### config.mk
export PLATFORM = ihp-sg13g2
export DESIGN_NAME = exu_cdb_wb_buf
export DESIGN_NICKNAME = d
export VERILOG_FILES = /design/src/rtl/exu_cdb_wb_buf.sv
export SDC_FILE = /design/constraint.sdc
export NUM_CORES = 1
export LEC_CHECK = 0
export BUFFER_PORTS_ARGS = -buffer_cell sg13g2_buf_2
export CORE_UTILIZATION = 50
export CTS_CLUSTER_DIAMETER = 120
export DETAILED_ROUTE_END_ITERATION = 8
export GPL_TIMING_DRIVEN = 1
export MAX_ROUTING_LAYER = Metal4
export PLACE_DENSITY = 0.72
export RECOVER_POWER = 100
export SLEW_MARGIN = 25
export SYNTH_ARGS = -nofsm -noshare
export SYNTH_HDL_FRONTEND = slang
export SYNTH_SLANG_ARGS = --single-unit
### constraint.sdc
create_clock -name clk -period 2.85 [get_ports clk]
set_input_delay 0.57 -clock clk [delete_from_list [all_inputs] [get_ports clk]]
set_output_delay 0.57 -clock clk [all_outputs]
set_load 0.005 [all_outputs]
### src/rtl/exu_cdb_wb_buf.sv
// exu_cdb_wb_buf
//   Writeback buffer between an execution unit's result stage and the CDB
//   arbiter. Completed results are queued in a small FIFO; the oldest entry is
//   offered on cdb_req/cdb_tag/cdb_wdata until the arbiter grants it with
//   cdb_rdy. Cycles spent requesting without a grant are counted in stall_cnt.
//
//   Ports:
//     clk, rst          clock, asynchronous active-high reset
//     flush             synchronous squash of every buffered result
//     res_vld/tag/data  result offered by the execution unit
//     res_rdy           buffer can take a result this cycle
//     cdb_req/tag/wdata head entry presented to the CDB arbiter
//     cdb_rdy           grant from the CDB arbiter
//     occupancy         current number of buffered entries
//     stall_cnt         saturating count of cycles with cdb_req && !cdb_rdy
module exu_cdb_wb_buf #(
    parameter int TAG_W  = 4,
    parameter int DATA_W = 32,
    parameter int DEPTH  = 4,
    parameter int CNT_W  = 16
) (
    input  logic                       clk,
    input  logic                       rst,
    input  logic                       flush,
    input  logic                       res_vld,
    input  logic [TAG_W-1:0]           res_tag,
    input  logic [DATA_W-1:0]          res_data,
    output logic                       res_rdy,
    output logic                       cdb_req,
    output logic [TAG_W-1:0]           cdb_tag,
    output logic [DATA_W-1:0]          cdb_wdata,
    input  logic                       cdb_rdy,
    output logic [$clog2(DEPTH):0]     occupancy,
    output logic [CNT_W-1:0]           stall_cnt
);

    localparam int PTR_W = $clog2(DEPTH);
    localparam int OCC_W = PTR_W + 1;
    localparam logic [OCC_W-1:0] FULL_CNT = OCC_W'(DEPTH);

    logic [TAG_W-1:0]  tag_mem_q  [DEPTH];
    logic [DATA_W-1:0] data_mem_q [DEPTH];

    logic [PTR_W-1:0] wr_ptr_q, wr_ptr_d;
    logic [PTR_W-1:0] rd_ptr_q, rd_ptr_d;
    logic [OCC_W-1:0] count_q,  count_d;
    logic [CNT_W-1:0] stall_q,  stall_d;

    logic push;
    logic pop;

    // Both handshakes depend on registered state only, so neither ready nor
    // request has a combinational path from cdb_rdy.
    assign res_rdy   = (count_q < FULL_CNT);
    assign cdb_req   = (count_q != '0);
    assign occupancy = count_q;
    assign stall_cnt = stall_q;

    assign push = res_vld && res_rdy;
    assign pop  = cdb_req && cdb_rdy;

    always_comb begin
        cdb_tag   = '0;
        cdb_wdata = '0;
        if (cdb_req) begin
            cdb_tag   = tag_mem_q[rd_ptr_q];
            cdb_wdata = data_mem_q[rd_ptr_q];
        end
    end

    always_comb begin
        wr_ptr_d = wr_ptr_q;
        rd_ptr_d = rd_ptr_q;
        count_d  = count_q;
        if (flush) begin
            wr_ptr_d = '0;
            rd_ptr_d = '0;
            count_d  = '0;
        end else begin
            if (push) wr_ptr_d = wr_ptr_q + PTR_W'(1);
            if (pop)  rd_ptr_d = rd_ptr_q + PTR_W'(1);
            case ({push, pop})
                2'b10:   count_d = count_q + OCC_W'(1);
                2'b01:   count_d = count_q - OCC_W'(1);
                default: count_d = count_q;
            endcase
        end
    end

    // Flush deliberately leaves the statistics counter alone.
    always_comb begin
        stall_d = stall_q;
        if (cdb_req && !cdb_rdy && (stall_q != '1)) begin
            stall_d = stall_q + CNT_W'(1);
        end
    end

    always_ff @(posedge clk or posedge rst) begin
        if (rst) begin
            wr_ptr_q <= '0;
            rd_ptr_q <= '0;
            count_q  <= '0;
            stall_q  <= '0;
        end else begin
            wr_ptr_q <= wr_ptr_d;
            rd_ptr_q <= rd_ptr_d;
            count_q  <= count_d;
            stall_q  <= stall_d;
        end
    end

    // Storage is not reset; an entry is only visible once count covers it.
    always_ff @(posedge clk) begin
        if (push) begin
            tag_mem_q[wr_ptr_q]  <= res_tag;
            data_mem_q[wr_ptr_q] <= res_data;
        end
    end

endmodule

; Word-level counts from Yosys, hierarchy flattened
; Memory sizes are Yosys's and may differ from the RTL's.
; Index checks and enable logic that the tools add are counted.
[totals]
reg_bits = 23
ramBits = 144
input_bits = 41
word_cells = 34
mem_count = 2
[memory_table]
columns = name, words, width, read_ports, rd_ports_with_merged_regs, wr, line
row1 = data_mem_q, 4, 32, 1, 0, 1, 42  ; logic [DATA_W-1:0] data_mem_q [DEPTH];
row2 = tag_mem_q, 4, 4, 1, 0, 1, 41  ; logic [TAG_W-1:0] tag_mem_q [DEPTH];
[op_classes]
n_addsub = 5
order_cmp = 1
eq_ne = 3
muxes = 10
n_reduce_logical = 9
[op_table]
columns = op, n
row1 = $mux W32, 1
row2 = $add A16 B1 Y16 const B, 1
row3 = $ne A16 B16 Y1 const B, 1
row4 = $mux W2, 4
row5 = $pmux W3 S2, 1
row6 = $reduce_bool A3 Y1, 2
row7 = $add A2 B1 Y2 const B, 2
row8 = $logic_and A1 B1 Y1, 4
row9 = $mux W4, 1
row10 = $reduce_bool A2 Y1, 2
row11 = $add A3 B1 Y3 const B, 1
row12 = $lt A3 B3 Y1 const B, 1
row13 = $mux W3, 1
row14 = $sub A3 B1 Y3 const B, 1
row15 = $eq A2 B1 Y1 const B, 1
row16 = $eq A2 B2 Y1 const B, 1
row17 = $mux W1, 2
row18 = $logic_not A1 Y1, 1

; Depth between registers and ports, before layout
; Gate-level depths: netlist of the first run.
[depth]
word_depth = 5
mapped_depth = 7
depth_no_buf = 5

; Worst setup path before layout of the first run
; Ideal clock, no wire load.
[synth_path]
path_kind = flip-flop to output port
from = register rd_ptr_q[0]
to = output port cdb_tag[0]
t_arrival_ns = 0.998
t_required_ns = 2.280
path_slack_ns = 1.282
stages_incl_launch_ff = 6
n_path_buf = 3
path_cell_list = dfrbpq_1 > buf_1 > buf_2 > buf_2 > mux4_1 > and2_1
[synth_via]
elab_chain_len = 2
[synth_lines]
columns = element, line
row1 = "start, declared", 45  ; logic [PTR_W-1:0] rd_ptr_q, rd_ptr_d;
row2 = "start signal, assigned", 106  ; rd_ptr_q <= rd_ptr_d;
row3 = $mem_v2 Z4 W4, -
row4 = $mux W4, 65  ; if (cdb_req) begin
row5 = "end, declared", 30  ; output logic [TAG_W-1:0] cdb_tag,
; Every way passes these cells.

; Worst setup path after layout of the first run
[layout_path]
from = register rd_ptr_q[0]
to = output port cdb_wdata[31]
[layout_via]
elab_chain_len = 2
[layout_lines]
columns = element, line
row1 = $mem_v2 Z4 W32, -
row2 = $mux W32, 65
row3 = "end, declared", 31  ; output logic [DATA_W-1:0] cdb_wdata,
; Every way passes these cells.

==> summary.md, run 1 <==
| Metric | Value |
|---|---|
| Core region area | `around 27000 um2` |
| Final hold violations | `0` |
| Sum of routed wire segments on Metal2 | `approximately 13 mm` |
| Largest net degree at the start of global routing | `17` |
| Crit path required time | `between 2000 and 2500 ps` |
| CP max stage cell | `buf_1` |
| Latest clock arrival within the worst-skew pair | `370 ps` |
| Failing checks | `max-fanout violations` |
| Max_cap viols | `0` |
| Post-Route WL | `24.1 mm` |
| Clk buf depth | `3` |
| CTS tree | `built` |
| Vias in the first global route | `~5400` |
| Leak pwr | `roughly 740 nW` |
| # DRC | `0` |
| Routed via count | `approximately 4700` |
| Nets | `between 800 and 900` |
| Critical Path End Type | `output pin` |
| CTS resizes | `0` |
| Initial antenna violation count | `0` |
| Metal3 wire length | `between 10 and 15 mm` |
| Post-synth cell types | `30` |
| Dpl cells | `a little under 800` |
| Drt via density | `between 5 and 6` |
| Fin Setup TNS | `0 ps` |
| Share of cells above drive strength 1 | `11.1%` |
| Fillers | `approximately 1300` |
| First-pass GRT wire length | `between 30 and 40 mm` |
| Fmax | `around 430 MHz` |
| Seq pwr share | `a little under three fifths` |
| Fin. max-slew vios | `0` |
| CP max stage delay | `380 ps` |
| Design Area, Final | `approximately 17000 um2` |
| Unrepaired setup endpoints after global routing | `no` |
| Grt total ovfl | `0` |
| Endpoints failing setup | `0` |
| Antenna diode count | `0` |
| Setup WS pre-CTS | `782 ps` |
| Net switching power | `between 0.001 and 0.0015 W` |
| Int Pwr | `0.00634 W` |
| Initial Util | `about half` |
| Antenna-violating nets left | `0` |
| Max-fanout violation count | `1` |
| Flops & latches, synth | `between 150 and 200` |
| Power per Cell Area | `about 450 nW/um2` |
| Hold_buf cts | `0` |
| Cells after Synth | `between 500 and 600` |
| Die Span Y | `between 200 and 250 um` |
| Die width | `between 200 and 250 um` |
| Row count | `43` |
| Post-DP HPWL | `between 15 and 20 mm` |
| Clock sink count | `around 170` |
| Final worst slack | `about 510 ps` |
| Worst-path clk slew | `roughly 30 ps` |
| Reg2reg start | `occupancy[2]$_DFFE_PP0P_` |
| IO Pins | `just under 100` |
| First-pass DRT Iterations | `4` |
| Final min period | `approximately 2300 ps` |
| Status | `finished, violations left` |
| Port Buffers | `between 90 and 100` |
| CP Data Arrival Time | `around 1800 ps` |
| Maximum vdd drop | `between 4 and 5 mV` |
| Largest fanout on the critical path | `8` |
| Clock skew | `4.67 ps` |
| Crit-path most repeated cell | `buf_1` |
| Clk network pwr share | `a little under a third` |
| Worst slew margin | `roughly three quarters` |
| GP Congestion | `a little under 0.7` |
| Area after DPL | `15800 um2` |
| Area grow syn2layout | `23.4%` |
| Tcrit/Tclk final | `a little over 80%` |
| Combinational Power Share | `11.3%` |
| Area of the die | `around 41000 um2` |
| Path depth of the worst reg2reg path | `4` |
| CTS HTree Levels | `5` |
| Slew of the pin with the lowest slew margin | `roughly 620 ps` |
| Routed wire per std cell | `29.1 um` |
| Final core occ | `63.5%` |
| Critical Path Source | `rd_ptr_q[0]$_DFFE_PP0P_` |
| Tapcells | `0` |
| 1st-iter DRT viols | `169` |
| Cts bufs inserted | `between 40 and 50` |
| Worst hold path class | `reg2reg` |
| Worst setup SP type | `flip-flop` |
| Synthesized area | `approximately 14000 um2` |
| Yosys warnings | `1` |
| Post-CTS setup buffer count | `0` |
| CP Cell Sequence | `buf_1, buf_1, mux4_1, and2_1, buf_1` |
| Syn Area/Cell | `between 20 and 30 um2` |
| Hold Startpoint | `stall_cnt[11]$_DFFE_PP0P_` |
| Predominant post-synthesis flop cell | `dfrbpq_1` |
| Crit Path Class | `reg2out` |
| Root Driver | `buf_8` |
| GRT Util Overall | `11.2%` |
| Metal4 WL | `around 300 um` |
| Hold path cells | `1` |
| Sequential share of the synthesized area | `58.8%` |
| Final Non-Filler Cells | `~830` |
| Switch share | `between 15 and 20%` |
==> synth_stat cells (3+ instances only) <==
| cell type | number | share of area (%) |
|---|---|---|
| a21oi_1 | 12 | 0.78 |
| and2_1 | 40 | 2.6 |
| buf_1 | 13 | 0.68 |
| buf_2 | 12 | 0.78 |
| buf_4 | 5 | 0.52 |
| buf_8 | 6 | 1.0 |
| dfrbpq_1 | 167 | 59 |
| inv_1 | 7 | 0.27 |
| mux2_1 | 149 | 19 |
| mux4_1 | 36 | 9.9 |
| nand2_1 | 10 | 0.52 |
| nand2b_1 | 4 | 0.26 |
| nand3_1 | 7 | 0.46 |
| nand3b_1 | 3 | 0.27 |
| nor2_1 | 13 | 0.68 |
| nor2b_1 | 4 | 0.26 |
| nor3_1 | 6 | 0.39 |
| nor3_2 | 3 | 0.35 |
| nor4_1 | 3 | 0.23 |
| o21ai_1 | 3 | 0.20 |
| xnor2_1 | 4 | 0.42 |
| xor2_1 | 4 | 0.42 |
==> sequential cells by signal, indices dropped and copies added, names as in the netlist <==
register	count
wr_ptr_q	2
data_mem_q	128
tag_mem_q	16
occupancy	3
rd_ptr_q	2
stall_cnt	16
==> critical path: cells and delay by family, from the launching register on <==
kind / cells / cell delay [ps]
buffers and inverters: 3 / 740
muxes: 1 / 340
DFF: 1 / 220
and+or+nand+nor: 1 / 90
==> power by group through the flow <==
| stage | logic, W | registers [W] | clock network, W |
|---|---|---|---|
| after detailed placement | 0.000889 | 0.00442 | 0 |
| after floorplan | 0.000675 | 0.00430 | 0 |
| after global routing | 0.000958 | 0.00444 | 0.00257 |
| final | 0.000867 | 0.00439 | 0.00244 |
| after CTS | 0.000902 | 0.00439 | 0.00246 |
| after global placement | 0.000862 | 0.00439 | 0 |
==> layout by cell type, fill, tap and decap left out, types with 13 or more instances in the layout <==
master	n
and2_1	40
buf_1	102
buf_16	16
buf_2	41
buf_8	33
dfrbpq_1	167
inv_1	14
mux2_1	149
mux4_1	36
nor2_1	13
tiehi	144
==> per-stage QoR <==
stage                     hold slack, ps  power [W]
after global routing                 326    0.00797
after detailed placement             298    0.00531
final                                298    0.00769
after global placement               277    0.00525
after floorplan                      274    0.00497
after CTS                            307    0.00776
==> path summary, 6_finish.rpt <==
kind	end	slack, ps
setup / recovery	cdb_wdata[31]	510
hold / removal	stall_cnt[11]$_DFFE_PP0P_	300
setup reg to reg	data_mem_q[0][6]$_DFFE_PP_	1240
hold reg to reg	stall_cnt[11]$_DFFE_PP0P_	300
max in group asynchronous	stall_cnt[4]$_DFFE_PP0P_	1850
min in group asynchronous	stall_cnt[15]$_DFFE_PP0P_	480
==> layout make-up <==
| type | count | area, um2 | area share [%] |
|---|---|---|---|
| inverters | 7 | 38.1 | 0.222 |
| clock buffers | 49 | 1500 | 8.76 |
| multi-input cells | 309 | 5260 | 30.6 |
| flip-flops and latches | 167 | 8180 | 47.6 |
| tie cells | 144 | 1050 | 6.08 |
| repair buffers | 143 | 1110 | 6.47 |
| clock inverters | 7 | 38.1 | 0.222 |
==> per-layer routing <==
metal | share of wire, % | vias to the layer above | track usage (%)
Metal4 | 1.3 | 0 | 0.0325
Metal3 | 44 | 51 | 12.8
Metal5 | 0 | - | -
Metal1 | - | 2512 | -
Metal2 | 55 | 2165 | 20.5
==> logic make-up after synthesis <==
| group | count (synthesis) | synth area share [%] |
|---|---|---|
| other | 1 | 0.0521 |
| muxes | 186 | 29.4 |
| DFF | 167 | 58.8 |
| xor gates and xnor gates | 8 | 0.834 |
| AOI/OAI and AO/OA | 18 | 1.25 |
| buffers and inverters | 43 | 3.27 |
| and+or+nand+nor | 97 | 6.39 |
No activity file was read; power rests on OpenSTA's default activity.
==> inputs of run 2 (changes only) <==
--- a/config.mk
+++ b/config.mk
@@ -11,7 +11,7 @@
 export DETAILED_ROUTE_END_ITERATION = 8
 export GPL_TIMING_DRIVEN = 1
 export MAX_ROUTING_LAYER = Metal4
-export PLACE_DENSITY = 0.72
+export PLACE_DENSITY = 0.75
 export RECOVER_POWER = 100
 export SLEW_MARGIN = 25
 export SYNTH_ARGS = -nofsm -noshare
==> constraint.sdc (replaced) <==
create_clock -name clk -period 1.9 [get_ports clk]
set_input_delay 0.38 -clock clk [delete_from_list [all_inputs] [get_ports clk]]
set_output_delay 0.38 -clock clk [all_outputs]
set_load 0.005 [all_outputs]
==> summary.md, run 2 (same netlist as run 1, synthesis figures left out) <==
| Metric | Value |
|---|---|
| Status | `finished, violations left` |
| Failing checks | `max-fanout violations` |
| Routed via count | `4734 (+0.13%)` |
| Stages on worst setup path | `4 (-1)` |
| CP max stage delay | `360 ps (-20 ps)` |
| Overall Power | `0.0115 W (+50%)` |
| Routed wire per std cell | `28.7 um (-1.5%)` |
| Maximum vdd drop | `8.69 mV (+100%)` |
| Drt via density | `5.67 (-0.95%)` |
| Initial antenna violation count | `0 (unchanged)` |
| Slew of the pin with the lowest slew margin | `419 ps (-199 ps)` |
| Root Driver | `buf_8` |
| Critical Path End Type | `output pin` |
| Clk buf depth | `3 (unchanged)` |
| Combinational Power Share | `11.3% (about the same)` |
| Core region area | `27100 um2 (unchanged)` |
| Net switching power | `0.00201 W (+49%)` |
| Int Pwr | `0.00952 W (+50%)` |
| IO Pins | `98 (unchanged)` |
| Worst hold path class | `in2reg` |
| Largest Register | `data_mem_q` |
| First-pass DRT Iterations | `4 (unchanged)` |
| Most frequent cells in the layout | `166 x dfrbpq_1, 149 x mux2_1, 144 x tiehi, 99 x buf_1, 49 x buf_2` |
| GP Congestion | `0.680 (+0.68%)` |
| Largest fanout on the critical path | `8 (unchanged)` |
| Post-DP HPWL | `17.6 mm (-3.8%)` |
| CP bufs+invs | `2 (-1)` |
| Grt total ovfl | `0 (unchanged)` |
| Port Buffers | `97 (unchanged)` |
| Clock skew | `7.68 ps (+3.01 ps)` |
| Hold path cells | `2 (+1)` |
| Tcrit/Tclk final | `between 90% and 100%` |
| CTS tree | `built` |
| Reg2reg start | `occupancy[2]$_DFFE_PP0P_` |
| CP Data Arrival Time | `1400 ps (-370 ps)` |
| Max_cap viols | `0 (unchanged)` |
| Fin. max-slew vios | `0 (unchanged)` |
| Area grow syn2layout | `24.4%` |
| Hold Startpoint | `flush` |
| Switch share | `17.4% (-0.14 points)` |
| Metal4 WL | `278 um (-8.3%)` |
| Die width | `202 um (unchanged)` |
| Die Span Y | `202 um (unchanged)` |
| Tapcells | `0 (unchanged)` |
| Metal3 wire length | `10.8 mm (+1.9%)` |
| Cts bufs inserted | `49 (unchanged)` |
| Critical Path Source | `rd_ptr_q[1]$_DFFE_PP0P_` |
| Largest net degree at the start of global routing | `17 (unchanged)` |
| Antenna-violating nets left | `0 (unchanged)` |
| Post-Route WL | `24.0 mm (-0.47%)` |
| Unrepaired setup endpoints after global routing | `no` |
| CP max stage cell | `dfrbpq_1` |
| Clock sink count | `167 (unchanged)` |
| Critical path's top delay family | `flip-flops` |
| Worst-path clk slew | `30 ps (about the same)` |
| Seq pwr share | `57.0% (about the same)` |
| Latest clock arrival within the worst-skew pair | `380 ps (about the same)` |
| Nets | `871 (+1.0%)` |
| Clk network pwr share | `31.7% (about the same)` |
| Worst slew margin | `83.3% (+7.9 points)` |
| # DRC | `0 (unchanged)` |
| Sum of routed wire segments on Metal2 | `12.8 mm (-2.2%)` |
| Multi-input logic area | `5260 um2 (unchanged)` |
| Final hold violations | `0 (unchanged)` |
| Area of the die | `40700 um2 (unchanged)` |
| First-pass GRT wire length | `38.0 mm (-1.6%)` |
| Fillers | `1266 (-0.31%)` |
| Crit path required time | `1520 ps (-760 ps)` |
| GRT Util Overall | `11.1% (-0.12 points)` |
| Initial Util | `51.4% (unchanged)` |
| Fin Setup TNS | `0 ps (unchanged)` |
| Worst setup SP type | `flip-flop` |
| Most common cell after layout, fill and taps aside | `dfrbpq_1` |
| Path depth of the worst reg2reg path | `6 (+2)` |
| Antenna diode count | `0 (unchanged)` |
| Hold_buf cts | `0 (unchanged)` |
| Endpoints failing setup | `0 (unchanged)` |
| Power per Cell Area | `666 nW/um2 (+49%)` |
| Leak pwr | `734 nW (-0.90%)` |
| Final min period | `~1800 ps` |
| CTS HTree Levels | `5 (unchanged)` |
| Fmax | `560 MHz` |
| CP Cell Sequence | `buf_1, mux4_1, and2_1, buf_2` |
| Vias in the first global route | `5434 (+0.31%)` |
| Crit Path Class | `reg2out` |
| Max-fanout violation count | `1 (unchanged)` |
| Register Area | `8180 um2 (about the same)` |
| Max reg flops | `128 (unchanged)` |
| 1st-iter DRT viols | `237 (+40%)` |
| Row count | `43 (unchanged)` |
| Share of cells above drive strength 1 | `12.7% (+1.6 points)` |
run 2: cell types whose count changed in the layout (fill, tap and decap cells not counted):
cell and change:
buf_2 +8, buf_8 +2, buf_1 -3, inv_1 -1, dfrbpq_2 +1, dfrbpq_1 -1
buf_4 +2, inv_2 +1
run 2: worst paths after layout:
check	endpoint	slack [ps]
max in group asynchronous	stall_cnt[5]$_DFFE_PP0P_	1250
min in group asynchronous	stall_cnt[3]$_DFFE_PP0P_	350
min	occupancy[1]$_DFFE_PP0P_	180
max	cdb_wdata[20]	120
max reg2reg	data_mem_q[3][3]$_DFFE_PP_	340
min reg2reg	stall_cnt[11]$_DFFE_PP0P_	300
run 2: per-stage QoR:
step	util, %	hold slack, ps	cells	worst slack (ps)	area, um2
3_3_place_gp	58.7	278	778	334	15900
3_5_place_dp	58.7	287	778	323	15900
5_1_grt	63.9	167	835	1.26	17300
4_1_cts	64.4	168	834	22.3	17400
2_1_floorplan	-	274	663	522	15000
6_report	63.9	182	835	115	17300
run 2: layout make-up:
cell class | instances | share of cell area, %
Sequential cell | 167 | 47.3
Multi-Input combinational cell | 309 | 30.4
Clock buffer | 49 | 8.69
Timing Repair Buffer | 152 | 7.16
Tie cell | 144 | 6.04
Inverter | 7 | 0.231
Clock inverter | 7 | 0.220
run 2: repair_timing:
action / CTS / global route
gates cloned: 0 / 0
setup buffers: 0 / 1
hold endpoints to repair: 0 / 0
setup endpoints to repair: 21 / 25
pin swaps: 0 / 1
resized for setup: 3 / 1
run 2: power groups by stage:
stage / Sequential, W / Combinational (W) / Clock, W
global placement: 0.00656 / 0.00130 / 0
floorplan: 0.00644 / 0.00101 / 0
CTS: 0.00658 / 0.00136 / 0.00370
global route: 0.00666 / 0.00143 / 0.00386
detailed placement: 0.00662 / 0.00134 / 0
finish: 0.00657 / 0.00130 / 0.00365
run 2: routing by layer:
metal	GRT usage (%)	vias up	part of all wire (%)
Metal3	13.1	46	45
Metal5	-	-	0
Metal4	0.0433	0	1.2
Metal1	-	2530	-
Metal2	19.7	2158	54
==> inputs of run 3 (changes only) <==
--- a/config.mk
+++ b/config.mk
@@ -6,12 +6,11 @@
 export NUM_CORES = 1
 export LEC_CHECK = 0
 export BUFFER_PORTS_ARGS = -buffer_cell sg13g2_buf_2
-export CORE_UTILIZATION = 50
+export CORE_UTILIZATION = 30
 export CTS_CLUSTER_DIAMETER = 120
 export DETAILED_ROUTE_END_ITERATION = 8
 export GPL_TIMING_DRIVEN = 1
 export MAX_ROUTING_LAYER = Metal4
-export PLACE_DENSITY = 0.75
 export RECOVER_POWER = 100
 export SLEW_MARGIN = 25
 export SYNTH_ARGS = -nofsm -noshare
==> summary.md, run 3 (same netlist as run 1, synthesis figures left out) <==
| Metric | Value |
|---|---|
| RR Endpoint | `data_mem_q[1][31]$_DFFE_PP_` |
| Final hold violations | `0 (unchanged)` |
| Reg2reg start | `occupancy[2]$_DFFE_PP0P_` |
| Sum of routed wire segments on Metal2 | `13.0 mm (+1.3%)` |
| Crit Path Class | `reg2out` |
| Tcrit/Tclk final | `92.9% (-1.0 points)` |
| Worst setup SP type | `flip-flop` |
| Largest fanout on the critical path | `8 (unchanged)` |
| CTS tree | `built` |
| Clock sink count | `167 (unchanged)` |
| Root Driver | `buf_8` |
| Area of the die | `62700 um2 (+54%)` |
| Port Buffers | `97 (unchanged)` |
| Largest net degree at the start of global routing | `17 (unchanged)` |
| Initial antenna violation count | `0 (unchanged)` |
| GP Congestion | `0.606 (-11%)` |
| Die width | `250 um (+24%)` |
| Grt total ovfl | `0 (unchanged)` |
| Antenna diode count | `0 (unchanged)` |
| Largest Register | `data_mem_q` |
| CP Data Arrival Time | `1380 ps (-20 ps)` |
| CP max stage delay | `260 ps (-100 ps)` |
| FF-to-FF setup slack | `320 ps (-20 ps)` |
| Fin Setup TNS | `0 ps (unchanged)` |
| Post-DP HPWL | `18.1 mm (+3.1%)` |
| Worst hold path class | `in2reg` |
| Area grow syn2layout | `24.6%` |
| Max_cap viols | `0 (unchanged)` |
| # DRC | `0 (unchanged)` |
| Hold Startpoint | `flush` |
| Status | `finished, violations left` |
| Critical Path End Type | `output pin` |
| Design Area, Final | `17300 um2 (+0.16%)` |
| Hold path cells | `2 (unchanged)` |
| Vias in the first global route | `5274 (-2.9%)` |
| Routed wire per std cell | `29.0 um (+0.95%)` |
| Tapcells | `0 (unchanged)` |
| Latest clock arrival within the worst-skew pair | `370 ps (about the same)` |
| Endpoints failing setup | `0 (unchanged)` |
| Path depth of the worst reg2reg path | `6 (unchanged)` |
| Core region area | `45500 um2 (+68%)` |
| Share of cells above drive strength 1 | `12.9% (+0.26 points)` |
| First-pass GRT wire length | `37.6 mm (-0.89%)` |
| First-pass DRT Iterations | `4 (unchanged)` |
| Cts bufs inserted | `49 (unchanged)` |
| GRT Util Overall | `7.31% (-3.8 points)` |
| Max reg flops | `128 (unchanged)` |
| Failing checks | `max-fanout violations` |
| Slew of the pin with the lowest slew margin | `432 ps (+13.2 ps)` |
| CTS HTree Levels | `5 (unchanged)` |
| Die Span Y | `250 um (+24%)` |
| Metal4 WL | `52 um (-81%)` |
| Unrepaired setup endpoints after global routing | `no` |
| CP Cell Sequence | `buf_1, buf_2, mux4_1, and2_1, buf_1` |
| Hold Crit Endpoint | `occupancy[1]$_DFFE_PP0P_` |
| Crit-path most repeated cell | `buf_1` |
| Clock skew | `6.55 ps (-1.12 ps)` |
| Most common cell after layout, fill and taps aside | `dfrbpq_1` |
| Hold Worst Slack | `184 ps (+1.95 ps)` |
| Initial Util | `30.6% (-21 points)` |
| IO Pins | `98 (unchanged)` |
| Worst slew margin | `82.8% (-0.53 points)` |
| Routed via count | `4645 (-1.9%)` |
| 1st-iter DRT viols | `117 (-51%)` |
| Max-fanout violation count | `1 (unchanged)` |
| Fmax | `567 MHz (+1.1%)` |
| Metal3 wire length | `11.1 mm (+2.3%)` |
| Power per Cell Area | `663 nW/um2 (-0.43%)` |
| CP bufs+invs | `3 (+1)` |
| Worst-path clk slew | `30 ps (about the same)` |
| Drt via density | `5.57 (-1.8%)` |
| Fin. max-slew vios | `0 (unchanged)` |
| Most frequent cells in the layout | `166 x dfrbpq_1, 149 x mux2_1, 144 x tiehi, 95 x buf_1, 52 x buf_2` |
| Final min period | `1760 ps (-19.9 ps)` |
| Nets | `870 (-0.11%)` |
| CP max stage cell | `dfrbpq_2` |
| Critical path's top delay family | `buffers and inverters` |
| Row count | `56 (+30%)` |
| Post-Route WL | `24.1 mm (+0.83%)` |
| Final worst slack | `135 ps (+19.9 ps)` |
| Antenna-violating nets left | `0 (unchanged)` |
| Maximum vdd drop | `8.64 mV (-0.63%)` |
| Setup WS pre-CTS | `289 ps (-33.5 ps)` |
| Clk buf depth | `3 (unchanged)` |
| Leak pwr | `1880 nW (+160%)` |
| Area after DPL | `15900 um2 (+0.22%)` |
| Crit path required time | `1520 ps (about the same)` |
run 3: cell types whose count changed in the layout (fill, tap and decap cells not counted), sizes merged:
cell / delta
buf: -1
run 3: worst max path at each step:
stage	slack, ps	endpoint	startpoint	cells past startpoint
2_1_floorplan	520	cdb_tag[0]	rd_ptr_q[0]$_DFFE_PP0P_	5
3_3_place_gp	310	data_mem_q[1][17]$_DFFE_PP_	res_vld	7
3_5_place_dp	290	data_mem_q[1][26]$_DFFE_PP_	res_vld	7
4_1_cts	20	cdb_wdata[28]	occupancy[0]$_DFFE_PP0P_	6
5_1_grt	7	cdb_wdata[1]	rd_ptr_q[1]$_DFFE_PP0P_	5
6_report	140	cdb_wdata[6]	rd_ptr_q[1]$_DFFE_PP0P_	5
run 3: cell type report:
cell class | instances | area, um2
multi-input cells | 309 | 5260
fillers | 2748 | 28200
tie cells | 144 | 1050
clock inverters | 7 | 38.1
flip-flops and latches | 167 | 8180
inverters | 7 | 38.1
repair buffers | 151 | 1270
clock buffers | 49 | 1500
run 3: repair_timing:
item                                   CTS  global route
pin swaps                                0             1
setup buffers                            0             1
hold buffers                             0             0
endpoints found under the hold margin    0             0
resized for setup                        2             4
setup endpoints to repair               23            29
run 3: worst register-to-register path: stages (launching register included):
cell	delay, ps
dfrbpq_1	250
nor2b_1	160
nand2_1	150
nor2_1	100
buf_1	270
buf_1	310
mux2_1	220
run 3: through the flow:
stage	instances	utilization [%]	total power, W
after floorplan	663	-	0.00745
after global placement	777	35.0	0.00790
after detailed placement	777	35.0	0.00794
after CTS	833	38.4	0.0116
after global routing	834	38.1	0.0120
final	834	38.1	0.0115
run 3: per-layer routing:
| metal | track usage (%) | share of wire (%) | vias up |
|---|---|---|---|
| Metal3 | 8.94 | 46 | 15 |
| Metal4 | 0 | 0.22 | 0 |
| Metal2 | 12.6 | 54 | 2089 |
| Metal1 | - | - | 2541 |
| Metal5 | - | 0 | - |
run 3: report_power, final:
part           internal [W]  switching [W]  total [W]
clock               0.00251        0.00114    0.00365
combinational      0.000860       0.000437    0.00130
sequential          0.00616       0.000390    0.00655
